File: config.mk
export PLATFORM = ihp-sg13g2
export DESIGN_NAME = hs_tx_sequencer_flat
export DESIGN_NICKNAME = d
export VERILOG_FILES = /design/src/rtl/hs_seq_pkg.sv /design/src/rtl/hs_tx_sequencer_if.sv /design/src/rtl/hs_seq_timer.sv /design/src/rtl/hs_tx_sequencer.sv /design/src/flat_wrapper.sv
export SDC_FILE = /design/constraint.sdc
export NUM_CORES = 1
export LEC_CHECK = 0
export ABC_AREA = 1
export ABC_CLOCK_PERIOD_IN_PS = 3500
export BUFFER_PORTS_ARGS = -buffer_cell sg13g2_buf_4
export CORE_AREA = 18 18 81 84
export CTS_CLUSTER_DIAMETER = 30
export DETAILED_ROUTE_END_ITERATION = 6
export DIE_AREA = 0 0 99 102
export PLACE_DENSITY = 0.89
export RECOVER_POWER = 25
export SETUP_SLACK_MARGIN = 0.05
export SLEW_MARGIN = 20
export SYNTH_ARGS = -nofsm -noshare
export SYNTH_HDL_FRONTEND = slang
export SYNTH_SLANG_ARGS = --single-unit
File: constraint.sdc
create_clock -name TxByteClkHS -period 3.5 [get_ports TxByteClkHS]
set_clock_uncertainty 0.2 [all_clocks]
set_input_delay 0.7 -clock TxByteClkHS [delete_from_list [all_inputs] [get_ports TxByteClkHS]]
set_output_delay 0.7 -clock TxByteClkHS [all_outputs]
set_load 0.01 [all_outputs]
File: src/rtl/hs_seq_pkg.sv
// ---------------------------------------------------------------------------
// hs_seq_pkg
// Shared definitions for the HS transmit sequencer.
//   seq_state_t       : sequencer state encoding
//   SYNC_BYTE         : leader byte sent between HS-zero and the payload
//   DEF_*_CYC         : default HS-prepare / HS-zero / HS-trail lengths
//   BYTE_COUNT_MAX    : saturation value of the optional payload counter
//   timer_load_value(): converts a cycle count into the down-counter preload
// ---------------------------------------------------------------------------
package hs_seq_pkg;

   typedef enum logic [2:0] {
      ST_IDLE,
      ST_PREPARE,
      ST_ZERO,
      ST_SYNC,
      ST_DATA,
      ST_TRAIL,
      ST_EXIT
   } seq_state_t;

   localparam logic [7:0]  SYNC_BYTE       = 8'hB8;
   localparam int          DEF_PREPARE_CYC = 4;
   localparam int          DEF_ZERO_CYC    = 10;
   localparam int          DEF_TRAIL_CYC   = 6;
   localparam logic [15:0] BYTE_COUNT_MAX  = 16'hFFFF;

   // The timer counts the preload down to zero and the state moves on when it
   // reads zero, so a phase of N cycles needs a preload of N-1. A requested
   // length of 0 (or anything below 1) is stretched to a single cycle.
   function automatic logic [7:0] timer_load_value(input int cycles);
      if (cycles <= 1) begin
         return 8'd0;
      end
      return 8'(cycles - 1);
   endfunction

endpackage

File: src/rtl/hs_tx_sequencer_if.sv
// ---------------------------------------------------------------------------
// hs_tx_sequencer_if
// Groups the PPI handshake and the lane-side outputs of the HS sequencer.
//   TxRequestHS  : HS transmit request from the protocol layer
//   TxDataHS[7:0]: payload byte, LSB transmitted first
//   TxReadyHS    : payload byte accepted on an edge where it is high with
//                  TxRequestHS
//   hs_byte[7:0] : registered byte towards the serializer / dual-edge stage
//   deff_en      : enable for the dual-edge output flip-flops
//   hs_drv_en    : HS differential driver enable
//   Stopstate    : lane is in the stop state (sequencer idle)
//   byte_count   : payload bytes of the current/last burst (only when the
//                  HS_SEQ_STATUS_EN macro is defined)
// Modports: master = protocol-layer side, slave = the sequencer.
// ---------------------------------------------------------------------------
interface hs_tx_sequencer_if;

   logic        TxRequestHS;
   logic [7:0]  TxDataHS;
   logic        TxReadyHS;
   logic [7:0]  hs_byte;
   logic        deff_en;
   logic        hs_drv_en;
   logic        Stopstate;
`ifdef HS_SEQ_STATUS_EN
   logic [15:0] byte_count;
`endif

   modport master (
      output TxRequestHS,
      output TxDataHS,
      input  TxReadyHS,
      input  hs_byte,
      input  deff_en,
      input  hs_drv_en,
      input  Stopstate
`ifdef HS_SEQ_STATUS_EN
      , input byte_count
`endif
   );

   modport slave (
      input  TxRequestHS,
      input  TxDataHS,
      output TxReadyHS,
      output hs_byte,
      output deff_en,
      output hs_drv_en,
      output Stopstate
`ifdef HS_SEQ_STATUS_EN
      , output byte_count
`endif
   );

endinterface

File: src/rtl/hs_seq_timer.sv
// ---------------------------------------------------------------------------
// hs_seq_timer
// 8-bit loadable down-counter that times the HS-prepare, HS-zero and HS-trail
// phases of the sequencer.
//   TxByteClkHS     : byte clock, rising edge
//   TxRst           : asynchronous active-high reset, clears the count
//   load            : preload the counter with load_value on this edge
//   load_value[7:0] : preload (phase length minus one)
//   done            : count has reached zero
// ---------------------------------------------------------------------------
module hs_seq_timer (
   input  logic       TxByteClkHS,
   input  logic       TxRst,
   input  logic       load,
   input  logic [7:0] load_value,
   output logic       done
);

   logic [7:0] count;

   // Load wins over counting so a phase can be armed on the same edge the
   // previous one finishes; once at zero the counter parks there.
   always_ff @(posedge TxByteClkHS or posedge TxRst) begin
      if (TxRst) begin
         count <= 8'd0;
      end else if (load) begin
         count <= load_value;
      end else if (count != 8'd0) begin
         count <= count - 8'd1;
      end
   end

   assign done = (count == 8'd0);

endmodule

File: src/rtl/hs_tx_sequencer.sv
// ---------------------------------------------------------------------------
// hs_tx_sequencer
// MIPI-style HS transmit sequencer: walks a lane through
// IDLE -> PREPARE -> ZERO -> SYNC -> DATA -> TRAIL -> EXIT -> IDLE,
// producing the byte stream and driver enables for the serializer.
// Parameters:
//   PREPARE_CYC, ZERO_CYC, TRAIL_CYC : phase lengths in byte-clock cycles
//                                      (legal 1..255, 0 behaves as 1)
// Ports:
//   TxByteClkHS : sole clock, rising edge
//   TxRst       : asynchronous active-high reset
//   bus         : hs_tx_sequencer_if.slave (PPI handshake + lane outputs)
// Optional build macro:
//   HS_SEQ_STATUS_EN : adds bus.byte_count, the saturating count of payload
//                      bytes accepted in the current/last burst.
// All outputs come straight from flip-flops.
// ---------------------------------------------------------------------------
module hs_tx_sequencer
   import hs_seq_pkg::*;
#(
   parameter int PREPARE_CYC = DEF_PREPARE_CYC,
   parameter int ZERO_CYC    = DEF_ZERO_CYC,
   parameter int TRAIL_CYC   = DEF_TRAIL_CYC
) (
   input  logic             TxByteClkHS,
   input  logic             TxRst,
   hs_tx_sequencer_if.slave bus
);

   localparam logic [7:0] PREPARE_LOAD = timer_load_value(PREPARE_CYC);
   localparam logic [7:0] ZERO_LOAD    = timer_load_value(ZERO_CYC);
   localparam logic [7:0] TRAIL_LOAD   = timer_load_value(TRAIL_CYC);

   seq_state_t state_q;
   seq_state_t state_d;

   logic [7:0] hs_byte_q;
   logic [7:0] hs_byte_d;
   logic       deff_en_q;
   logic       deff_en_d;
   logic       hs_drv_en_q;
   logic       hs_drv_en_d;
   logic       ready_q;
   logic       ready_d;
   logic       stop_q;
   logic       stop_d;

   logic       timer_load;
   logic [7:0] timer_value;
   logic       timer_done;

   hs_seq_timer u_timer (
      .TxByteClkHS (TxByteClkHS),
      .TxRst       (TxRst),
      .load        (timer_load),
      .load_value  (timer_value),
      .done        (timer_done)
   );

   // State and every output are registered together, so the outputs seen in
   // a cycle always belong to the state held in that same cycle. Reset puts
   // the lane straight back into the stop state without waiting for a clock.
   always_ff @(posedge TxByteClkHS or posedge TxRst) begin
      if (TxRst) begin
         state_q     <= ST_IDLE;
         hs_byte_q   <= 8'h00;
         deff_en_q   <= 1'b0;
         hs_drv_en_q <= 1'b0;
         ready_q     <= 1'b0;
         stop_q      <= 1'b1;
      end else begin
         state_q     <= state_d;
         hs_byte_q   <= hs_byte_d;
         deff_en_q   <= deff_en_d;
         hs_drv_en_q <= hs_drv_en_d;
         ready_q     <= ready_d;
         stop_q      <= stop_d;
      end
   end

   // Next-state logic plus the output values for the state being entered.
   // TxReadyHS is already high during SYNC: the first payload byte is taken
   // on the edge that leaves SYNC, so it follows the sync byte on the wire
   // with no gap. An edge in SYNC or DATA with the request low ends the burst
   // without consuming a byte. The trail byte is the inverse of bit 7 of
   // whatever byte was last on the wire, captured on the edge entering TRAIL.
   // The request is ignored from TRAIL onwards and EXIT always falls back to
   // IDLE, so a request held high sees one stop-state cycle between bursts.
   always_comb begin
      state_d     = state_q;
      hs_byte_d   = hs_byte_q;
      deff_en_d   = 1'b0;
      hs_drv_en_d = 1'b0;
      ready_d     = 1'b0;
      stop_d      = 1'b0;
      timer_load  = 1'b0;
      timer_value = 8'd0;

      case (state_q)
         ST_IDLE: begin
            if (bus.TxRequestHS) begin
               state_d     = ST_PREPARE;
               timer_load  = 1'b1;
               timer_value = PREPARE_LOAD;
            end
         end
         ST_PREPARE: begin
            if (timer_done) begin
               state_d     = ST_ZERO;
               timer_load  = 1'b1;
               timer_value = ZERO_LOAD;
            end
         end
         ST_ZERO: begin
            if (timer_done) begin
               state_d = ST_SYNC;
            end
         end
         ST_SYNC, ST_DATA: begin
            if (bus.TxRequestHS) begin
               state_d = ST_DATA;
            end else begin
               state_d     = ST_TRAIL;
               timer_load  = 1'b1;
               timer_value = TRAIL_LOAD;
            end
         end
         ST_TRAIL: begin
            if (timer_done) begin
               state_d = ST_EXIT;
            end
         end
         ST_EXIT: begin
            state_d = ST_IDLE;
         end
         default: begin
            state_d = ST_IDLE;
         end
      endcase

      case (state_d)
         ST_IDLE: begin
            hs_byte_d = 8'h00;
            stop_d    = 1'b1;
         end
         ST_PREPARE: begin
            hs_byte_d   = 8'h00;
            hs_drv_en_d = 1'b1;
         end
         ST_ZERO: begin
            hs_byte_d   = 8'h00;
            hs_drv_en_d = 1'b1;
            deff_en_d   = 1'b1;
         end
         ST_SYNC: begin
            hs_byte_d   = SYNC_BYTE;
            hs_drv_en_d = 1'b1;
            deff_en_d   = 1'b1;
            ready_d     = 1'b1;
         end
         ST_DATA: begin
            hs_byte_d   = bus.TxDataHS;
            hs_drv_en_d = 1'b1;
            deff_en_d   = 1'b1;
            ready_d     = 1'b1;
         end
         ST_TRAIL: begin
            if (state_q != ST_TRAIL) begin
               hs_byte_d = {8{~hs_byte_q[7]}};
            end
            hs_drv_en_d = 1'b1;
            deff_en_d   = 1'b1;
         end
         ST_EXIT: begin
            hs_byte_d = 8'h00;
         end
         default: begin
            hs_byte_d = 8'h00;
            stop_d    = 1'b1;
         end
      endcase
   end

   assign bus.TxReadyHS = ready_q;
   assign bus.hs_byte   = hs_byte_q;
   assign bus.deff_en   = deff_en_q;
   assign bus.hs_drv_en = hs_drv_en_q;
   assign bus.Stopstate = stop_q;

`ifdef HS_SEQ_STATUS_EN
   logic [15:0] byte_count_q;

   // Counts accepted payload bytes of the burst in flight. It restarts when
   // the sync byte goes out, sticks at all-ones on very long bursts and keeps
   // its value through EXIT and IDLE so software can read it afterwards.
   always_ff @(posedge TxByteClkHS or posedge TxRst) begin
      if (TxRst) begin
         byte_count_q <= 16'd0;
      end else if (state_q == ST_ZERO && state_d == ST_SYNC) begin
         byte_count_q <= 16'd0;
      end else if (ready_q && bus.TxRequestHS && byte_count_q != BYTE_COUNT_MAX) begin
         byte_count_q <= byte_count_q + 16'd1;
      end
   end

   assign bus.byte_count = byte_count_q;
`endif

endmodule
File: src/flat_wrapper.sv
// flat-port wrapper written by rule: the top's interface ports become plain ports
module hs_tx_sequencer_flat import hs_seq_pkg::*;
#(
   parameter int PREPARE_CYC = DEF_PREPARE_CYC,
   parameter int ZERO_CYC    = DEF_ZERO_CYC,
   parameter int TRAIL_CYC   = DEF_TRAIL_CYC
)
  (TxByteClkHS, TxRst, bus_TxRequestHS, bus_TxDataHS, bus_TxReadyHS, bus_hs_byte, bus_deff_en, bus_hs_drv_en, bus_Stopstate);
  hs_tx_sequencer_if bus_i ();
  input  logic TxByteClkHS;
  input  logic TxRst;
  input wire logic [$bits(bus_i.TxRequestHS)-1:0] bus_TxRequestHS;
  input wire logic [$bits(bus_i.TxDataHS)-1:0] bus_TxDataHS;
  output wire logic [$bits(bus_i.TxReadyHS)-1:0] bus_TxReadyHS;
  output wire logic [$bits(bus_i.hs_byte)-1:0] bus_hs_byte;
  output wire logic [$bits(bus_i.deff_en)-1:0] bus_deff_en;
  output wire logic [$bits(bus_i.hs_drv_en)-1:0] bus_hs_drv_en;
  output wire logic [$bits(bus_i.Stopstate)-1:0] bus_Stopstate;
  assign bus_i.TxRequestHS = bus_TxRequestHS;
  assign bus_i.TxDataHS = bus_TxDataHS;
  assign bus_TxReadyHS = bus_i.TxReadyHS;
  assign bus_hs_byte = bus_i.hs_byte;
  assign bus_deff_en = bus_i.deff_en;
  assign bus_hs_drv_en = bus_i.hs_drv_en;
  assign bus_Stopstate = bus_i.Stopstate;
  hs_tx_sequencer #(.PREPARE_CYC(PREPARE_CYC), .ZERO_CYC(ZERO_CYC), .TRAIL_CYC(TRAIL_CYC)) u_core (.TxByteClkHS(TxByteClkHS), .TxRst(TxRst), .bus(bus_i));
endmodule
==> key figures, run 1 <==
Routing
  – Average via count per standard cell: 6.00
  – Remaining routing DRC violations: 0
  – Metal2 WL: 1930 microns
  – Mean routed wirelength per cell: 21.1 microns
  – Length of the first detailed-routing pass in iterations: 4
  – Post-route antenna net violation count: 0
  – Length of routed Metal4 wiring: 113 microns
  – Final WL: 3320 microns
  – Via count: 942
  – Metal3 routed WL: 1270 microns
  – 1st-iter DRT viols: 130

Setup path
  – Slowest-stage cell, CP: nand3_1
  – Biggest fanout along the worst timing path: 8
  – CP bufs+invs: 1
  – Data arrival time of the critical path: 1.77 ns
  – Series of cell instances along the critical path: nor2_2 > nand3_1 > nor3_2 > nand2_2 > nand2_2 > nand3_1 > nor2b_2 > buf_1 > nand2_1 > nand2b_1 > nand4_1
  – Worst setup path category: flip-flop to flip-flop
  – Delay of the slowest cell on the worst path: 0.24 ns
  – Critical path startpoint category: flip-flop
  – Data required, critical path: 3.37 ns
  – Family with the most delay on the worst path: simple AND/OR/NAND/NOR gates
  – Endpoint kind of the worst setup timing path: flip-flop

CTS
  – Clock Sink Count: 23
  – Post-CTS Setup Bufs: 0
  – H-tree lvl count: 2
  – Root Buffer: buf_2
  – Clock network latency to the later pin of the worst-skew pair: 0.20 ns
  – Clock input transition at the sequential cells of the worst setup and hold paths: 0.06 ns
  – Clock tree from TritonCTS: built
  – Hold-fix buffers, CTS: 0
  – Num CTS Buffers: 5
  – Worst-case clock buffer depth: 2
  – # resized after CTS: 0

Yosys
  – Average size of a mapped cell: 16.1 sq um
  – Distinct cells, synth: 24
  – Gate count of the mapped netlist: 126
  – Syn_nets: 137
  – Area of the mapped netlist: 2030 sq um
  – Flop and latch count out of synthesis: 23
  – Sequential-to-total area share from yosys stat: 55.5%
  – Count of yosys warnings during synthesis: 1
  – Dominant cell type by area after synthesis: dfrbpq_1
  – Post-synth top cells: dfrbpq_1, inv_1, a21oi_1, nand2_1, nor2_1
  – Synth top area cells: dfrbpq_1, a21oi_1, nand4_1, nand2_1, inv_1
  – Yosys top cell area share: 55.5%
  – Cell with the most instances after synthesis: dfrbpq_1
  – Commonest register cell after synthesis: dfrbpq_1

STA
  – Maximum clock frequency: 526 MHz
  – Setup repair after global routing missed its margin: false
  – Transition at the pin with the smallest max-transition slack: 0.264 ns
  – Final period util: 54.3%
  – Final worst-path setup slack: 1.60 ns
  – Shortest period the worst path allows: 1.90 ns
  – Sum of negative setup slack: 0 ns
  – Remaining max-slew budget at the tightest pin: 89.5%
  – Final Setup Violations: 0
  – Pins over their slew limit: 0
  – Max-fanout violation count: 0
  – Final Hold Violating Endpoints: 0

Power and ir drop
  – Total power after layout: 986 uW
  – Switching Fraction: 29.7%
  – Clock network power share: 8.2%
  – Worst-case vdd ir drop: 3020 uV
  – Leakage Power: 114 nW
  – Switch Pwr: 293 uW
  – Total power per unit cell area: 411 nW/um^2
  – Total internal power: 693 uW
  – Fraction of power consumed by sequential logic: 54.6%
  – Share of total power in combinational logic: 37.2%

Placed design
  – HPWL after detailed placement: 2700 microns
  – Final weighted congestion of routability-driven global placement: 0.455
  – Worst Setup Slack post-DPL: 1.64 ns
  – Count of port buffers added during placement: 22
  – Placed cell count: 151
  – Post-DP Area: 2350 sq um

Finish
  – Final Cell Area: 2400 sq um
  – Count of nets after finishing: 169
  – Syn-to-layout area delta: 18.1%
  – Antenna Cells: 0
  – Share of final-layout standard cells stronger than drive strength 1: 21.0%
  – Non-filler cells, final: 157

GRT
  – Grt ovf: 0
  – First-pass GRT wire length: 5770 microns
  – Metal2 Usage GRT: 14.7%
  – Initial antenna violation count: 0
  – Number of global-route vias before repair: 1007
  – Metal4 GRT Util: 0.235%
  – Gr usage total: 5.30%
  – Most Used Layer, Global Route: Metal2
  – GR Layer Usage Metal3: 7.10%
  – Pin count of the biggest net entering global routing: 9

Floorplan
  – Number of placement rows: 17
  – Die Footprint: 10100 sq um
  – Number of well taps: 0
  – Height of the chip: 102 microns
  – Width of the die: 99 microns
  – Top-Level Pins: 23
  – Area of the core region: 4010 sq um
  – Initial core utilization: 50.6%

Hold path
  – Class of the tightest hold or removal check: flip-flop to flip-flop

Outcome
  – Result of the run: finished, final reports clean

Flow run
  – Max-Cap Viols: 0
-- power groups by stage --
stage                     logic [mW]  clock network (mW)  registers, mW
after floorplan                0.259                   0          0.546
after global placement         0.348                   0          0.543
after detailed placement       0.363                   0          0.546
after CTS                      0.364              0.0846          0.539
after global routing           0.414              0.0951          0.546
final                          0.366              0.0808          0.539
-- state kept, by name, indices dropped and copies added, names as in the netlist --
name,cells
u_core.state_q,3
u_core.bus.hs_byte,8
u_core.bus.Stopstate,1
u_core.u_timer.count,8
u_core.bus.TxReadyHS,1
u_core.bus.deff_en,1
u_core.bus.hs_drv_en,1
-- cell usage in the layout (no fill, tap or decap) --
cell type,n
a21o_1,2
a21oi_1,14
and2_1,1
and3_2,1
buf_1,7
buf_2,5
buf_4,21
dfrbpq_1,23
dlygate4sd2_1,1
inv_1,18
nand2_1,13
nand2_2,2
nand2b_1,4
nand3_1,7
nand4_1,9
nor2_1,11
nor2_2,1
nor2b_1,1
nor2b_2,1
nor3_1,4
nor3_2,1
nor4_1,1
nor4_2,1
o21ai_1,7
or2_1,1
-- final cells by class --
type | instances | area (sq um)
Clock inverter | 1 | 5.44
Clock buffer | 5 | 45.4
Multi-Input combinational cell | 82 | 758
Fill cell | 217 | 1610
Inverter | 17 | 92.5
Timing Repair Buffer | 29 | 370
Sequential cell | 23 | 1130
-- routing by layer --
layer | vias to the layer above | part of all wire, %
Metal3 | 21 | 38
Metal1 | 501 | -
Metal5 | - | 0.21
Metal4 | 3 | 3.4
Metal2 | 417 | 58
-- through the flow --
step | util (%) | hold slack [ns]
detailed placement | 58.6 | 0.0964
finish | 59.8 | 0.116
global placement | 58.6 | 0.0966
floorplan | - | 0.0843
CTS | 59.8 | 0.117
global route | 59.8 | 0.132
-- kinds of logic after synthesis --
kind of cell	after synthesis	synth area share, %
compound gates	23	10.6
buf+inv	21	7.15
flops	23	55.5
simple gates	59	26.7
-- worst reg2reg max path: stages, from the launching register on --
cell      delay, ns
dfrbpq_1       0.22
nor2_2         0.09
nand3_1        0.24
nor3_2         0.19
nand2_2        0.11
nand2_2        0.09
nand3_1        0.13
nor2b_2        0.10
buf_1          0.18
nand2_1        0.08
nand2b_1       0.06
nand4_1        0.09
-- worst paths after layout --
path	slack, ns	endpoint	cells past startpoint	from
worst max-delay path	1.60	u_core.bus.Stopstate	11	u_core.u_timer.count[0]
worst min-delay path	0.12	u_core.bus.hs_byte[4]	2	u_core.bus.hs_byte[4]
worst max register to register	1.60	u_core.bus.Stopstate	11	u_core.u_timer.count[0]
worst min register to register	0.12	u_core.bus.hs_byte[4]	2	u_core.bus.hs_byte[4]
max in group asynchronous	1.93	u_core.bus.hs_byte[0]	4	TxRst
min in group asynchronous	0.71	u_core.u_timer.count[4]	2	TxRst
No activity file was read; power rests on OpenSTA's default activity.
==> inputs of run 2 (changes only) <==
ABC_CLOCK_PERIOD_IN_PS = 1930   (was 3500)
clock period = 1.93 ns   (was 3.5 ns; I/O delays follow)
==> run 2 against run 1 <==
Compared with the run above: utilization increased by 1.8 points; cell area up 3.0%; setup slack worse by 1.4 ns; largest cell class unchanged; sequential share of layout area down 1.4 points.
==> key figures, run 2 (same netlist as run 1, synthesis figures left out) <==
Setup path
  – Data required, critical path: 1.80 ns (-1.57 ns)
  – Critical path startpoint category: flip-flop
  – R2r setup slk: 0.16 ns (-1.44 ns)
  – Worst setup path category: flip-flop to flip-flop
  – Biggest fanout along the worst timing path: 8 (unchanged)
  – Endpoint kind of the worst setup timing path: flip-flop
  – Data arrival time of the critical path: 1.64 ns (-0.13 ns)

Finish
  – Top library cells by usage in the layout, fill and taps aside: dfrbpq_1, buf_4, inv_1, a21oi_1
  – Share of final-layout standard cells stronger than drive strength 1: 22.4% (+1.4 points)
  – Final Cell Area: 2470 sq um (+3.0%)
  – Most frequent standard cell in the layout excluding fill and tap cells: dfrbpq_1
  – FF+latch area: 1130 sq um (unchanged)
  – Syn-to-layout area delta: 21.7%
  – Final-layout fill cell count: 216 (-0.46%)
  – Antenna Cells: 0 (unchanged)
  – Multi-input gate area in the final layout: 762 sq um (+0.48%)
  – Count of nets after finishing: 177 (+4.7%)

Floorplan
  – Height of the chip: 102 microns (unchanged)
  – Top-Level Pins: 23 (unchanged)
  – Area of the core region: 4010 sq um (unchanged)
  – Die Footprint: 10100 sq um (unchanged)
  – Initial core utilization: 50.6% (unchanged)
  – Number of well taps: 0 (unchanged)
  – Width of the die: 99 microns (unchanged)
  – Number of placement rows: 17 (unchanged)

Routing
  – 1st-iter DRT viols: 138 (+6.2%)
  – Mean routed wirelength per cell: 22.2 microns (+5.2%)
  – Remaining routing DRC violations: 0 (unchanged)
  – Final WL: 3670 microns (+11%)
  – Post-route antenna net violation count: 0 (unchanged)
  – Via count: 1015 (+7.7%)
  – Average via count per standard cell: 6.15 (+2.5%)
  – Length of the first detailed-routing pass in iterations: 4 (unchanged)

Placed design
  – Count of port buffers added during placement: 22 (unchanged)
  – Worst Setup Slack post-DPL: 0.183 ns (-1.46 ns)
  – HPWL after detailed placement: 2910 microns (+7.8%)
  – Final weighted congestion of routability-driven global placement: 0.455 (+0.20%)
  – Post-DP Area: 2360 sq um (+0.31%)

GRT
  – Grt ovf: 0 (unchanged)
  – Pin count of the biggest net entering global routing: 9 (unchanged)
  – Gr usage total: 5.37% (+0.073 points)
  – Initial antenna violation count: 0 (unchanged)
  – First-pass GRT wire length: 5850 microns (+1.4%)
  – Number of global-route vias before repair: 974 (-3.3%)

STA
  – Setup repair after global routing missed its margin: false
  – Shortest period the worst path allows: 1.77 ns (-0.130 ns)
  – Remaining max-slew budget at the tightest pin: 90.0% (+0.56 points)
  – Pins over their slew limit: 0 (unchanged)
  – Final period util: 91.8% (+37 points)
  – Final Hold Violating Endpoints: 0 (unchanged)
  – Sum of negative setup slack: 0 ns (unchanged)
  – Final Setup Violations: 0 (unchanged)
  – Maximum clock frequency: 565 MHz (+7.3%)
  – Final worst-path setup slack: 0.159 ns (-1.44 ns)
  – Max-fanout violation count: 0 (unchanged)
  – Worst hold slack across all endpoints: 0.120 ns (+0.00371 ns)
  – Transition at the pin with the smallest max-transition slack: 0.250 ns (-0.0141 ns)

CTS
  – Worst-case clock buffer depth: 2 (unchanged)
  – H-tree lvl count: 2 (unchanged)
  – Clock Sink Count: 23 (unchanged)
  – Num CTS Buffers: 5 (unchanged)
  – Clock tree from TritonCTS: built
  – Clock network latency to the later pin of the worst-skew pair: 0.20 ns (about the same)
  – Root Buffer: buf_2
  – Clock input transition at the sequential cells of the worst setup and hold paths: 0.06 ns (about the same)

Hold path
  – Class of the tightest hold or removal check: flip-flop to flip-flop

Outcome
  – Result of the run: finished, final reports clean

Power and ir drop
  – Share of total power in combinational logic: 39.4% (+2.2 points)
  – Fraction of power consumed by sequential logic: 52.7% (-1.9 points)
  – Clock network power share: 8.0% (-0.2 points)
  – Switch Pwr: 560 uW (+91%)
  – Total power per unit cell area: 751 nW/um^2 (+83%)
  – Switching Fraction: 30.2% (+0.49 points)
  – Leakage Power: 109 nW (-4.2%)
  – Total internal power: 1.30 mW (+87%)
  – Total power after layout: 1.86 mW (+88%)
  – Worst-case vdd ir drop: 5140 uV (+70%)

Flow run
  – Max-Cap Viols: 0 (unchanged)
[run 2: cell types whose count changed in the layout (fill, tap and decap cells not counted), sizes merged]
| cell | previous run | this run |
|---|---|---|
| buf | 33 | 41 |
[run 2: critical path, cell delays in order (launching register included)]
cell and delay [ns]:
dfrbpq_1 0.23, nor2_2 0.10, nand3_1 0.14, buf_2 0.13, nor4_2 0.24, buf_1 0.12, nand2_1 0.06, nor2b_1 0.13
buf_2 0.13, nand2_1 0.05, nand2b_1 0.07, nand4_1 0.05
[run 2: power groups by stage]
| stage | clock network (mW) | logic, mW | registers, mW |
|---|---|---|---|
| floorplan | 0 | 0.470 | 0.990 |
| global placement | 0 | 0.637 | 0.983 |
| detailed placement | 0 | 0.668 | 0.993 |
| CTS | 0.151 | 0.676 | 0.978 |
| global route | 0.169 | 0.809 | 0.991 |
| finish | 0.148 | 0.731 | 0.978 |
[run 2: timing repair]
action                                  4_1_cts  5_1_grt
setup buffers                                 0        7
endpoints found under the setup margin        0        9
gates resized for setup                       0        5
hold buffers                                  0        0
[run 2: final cells by class]
type | instances | area share, %
multi-input combinational | 82 | 30.8
clock buffer | 5 | 1.84
timing repair buffer | 37 | 17.8
inverter | 17 | 3.74
clock inverter | 1 | 0.220
sequential | 23 | 45.6
[run 2: worst paths after layout]
kind / cells past startpoint / to / startpoint
worst max-delay path: 11 / u_core.bus.Stopstate / u_core.u_timer.count[0]
worst min-delay path: 2 / u_core.bus.hs_byte[2] / u_core.bus.hs_byte[2]
worst max register to register: 11 / u_core.bus.Stopstate / u_core.u_timer.count[0]
worst min register to register: 2 / u_core.bus.hs_byte[2] / u_core.bus.hs_byte[2]
max in group asynchronous: 3 / u_core.bus.hs_byte[6] / TxRst
min in group asynchronous: 2 / u_core.u_timer.count[1] / TxRst
[run 2: stage by stage]
stage / util, % / cells
2_1_floorplan: - / 126
3_3_place_gp: 58.7 / 152
3_5_place_dp: 58.7 / 152
4_1_cts: 60.0 / 158
5_1_grt: 61.6 / 165
6_report: 61.6 / 165
[run 2: layer usage]
metal   part of all wire (%)  track usage (%)  up-vias  routed length (microns)
Metal5                     0                0        -                        0
Metal4                   5.1            0.376        0                      189
Metal3                    38             6.87       36                     1380
Metal2                    57             15.1      460                     2100
Metal1                     -                -      519                        -
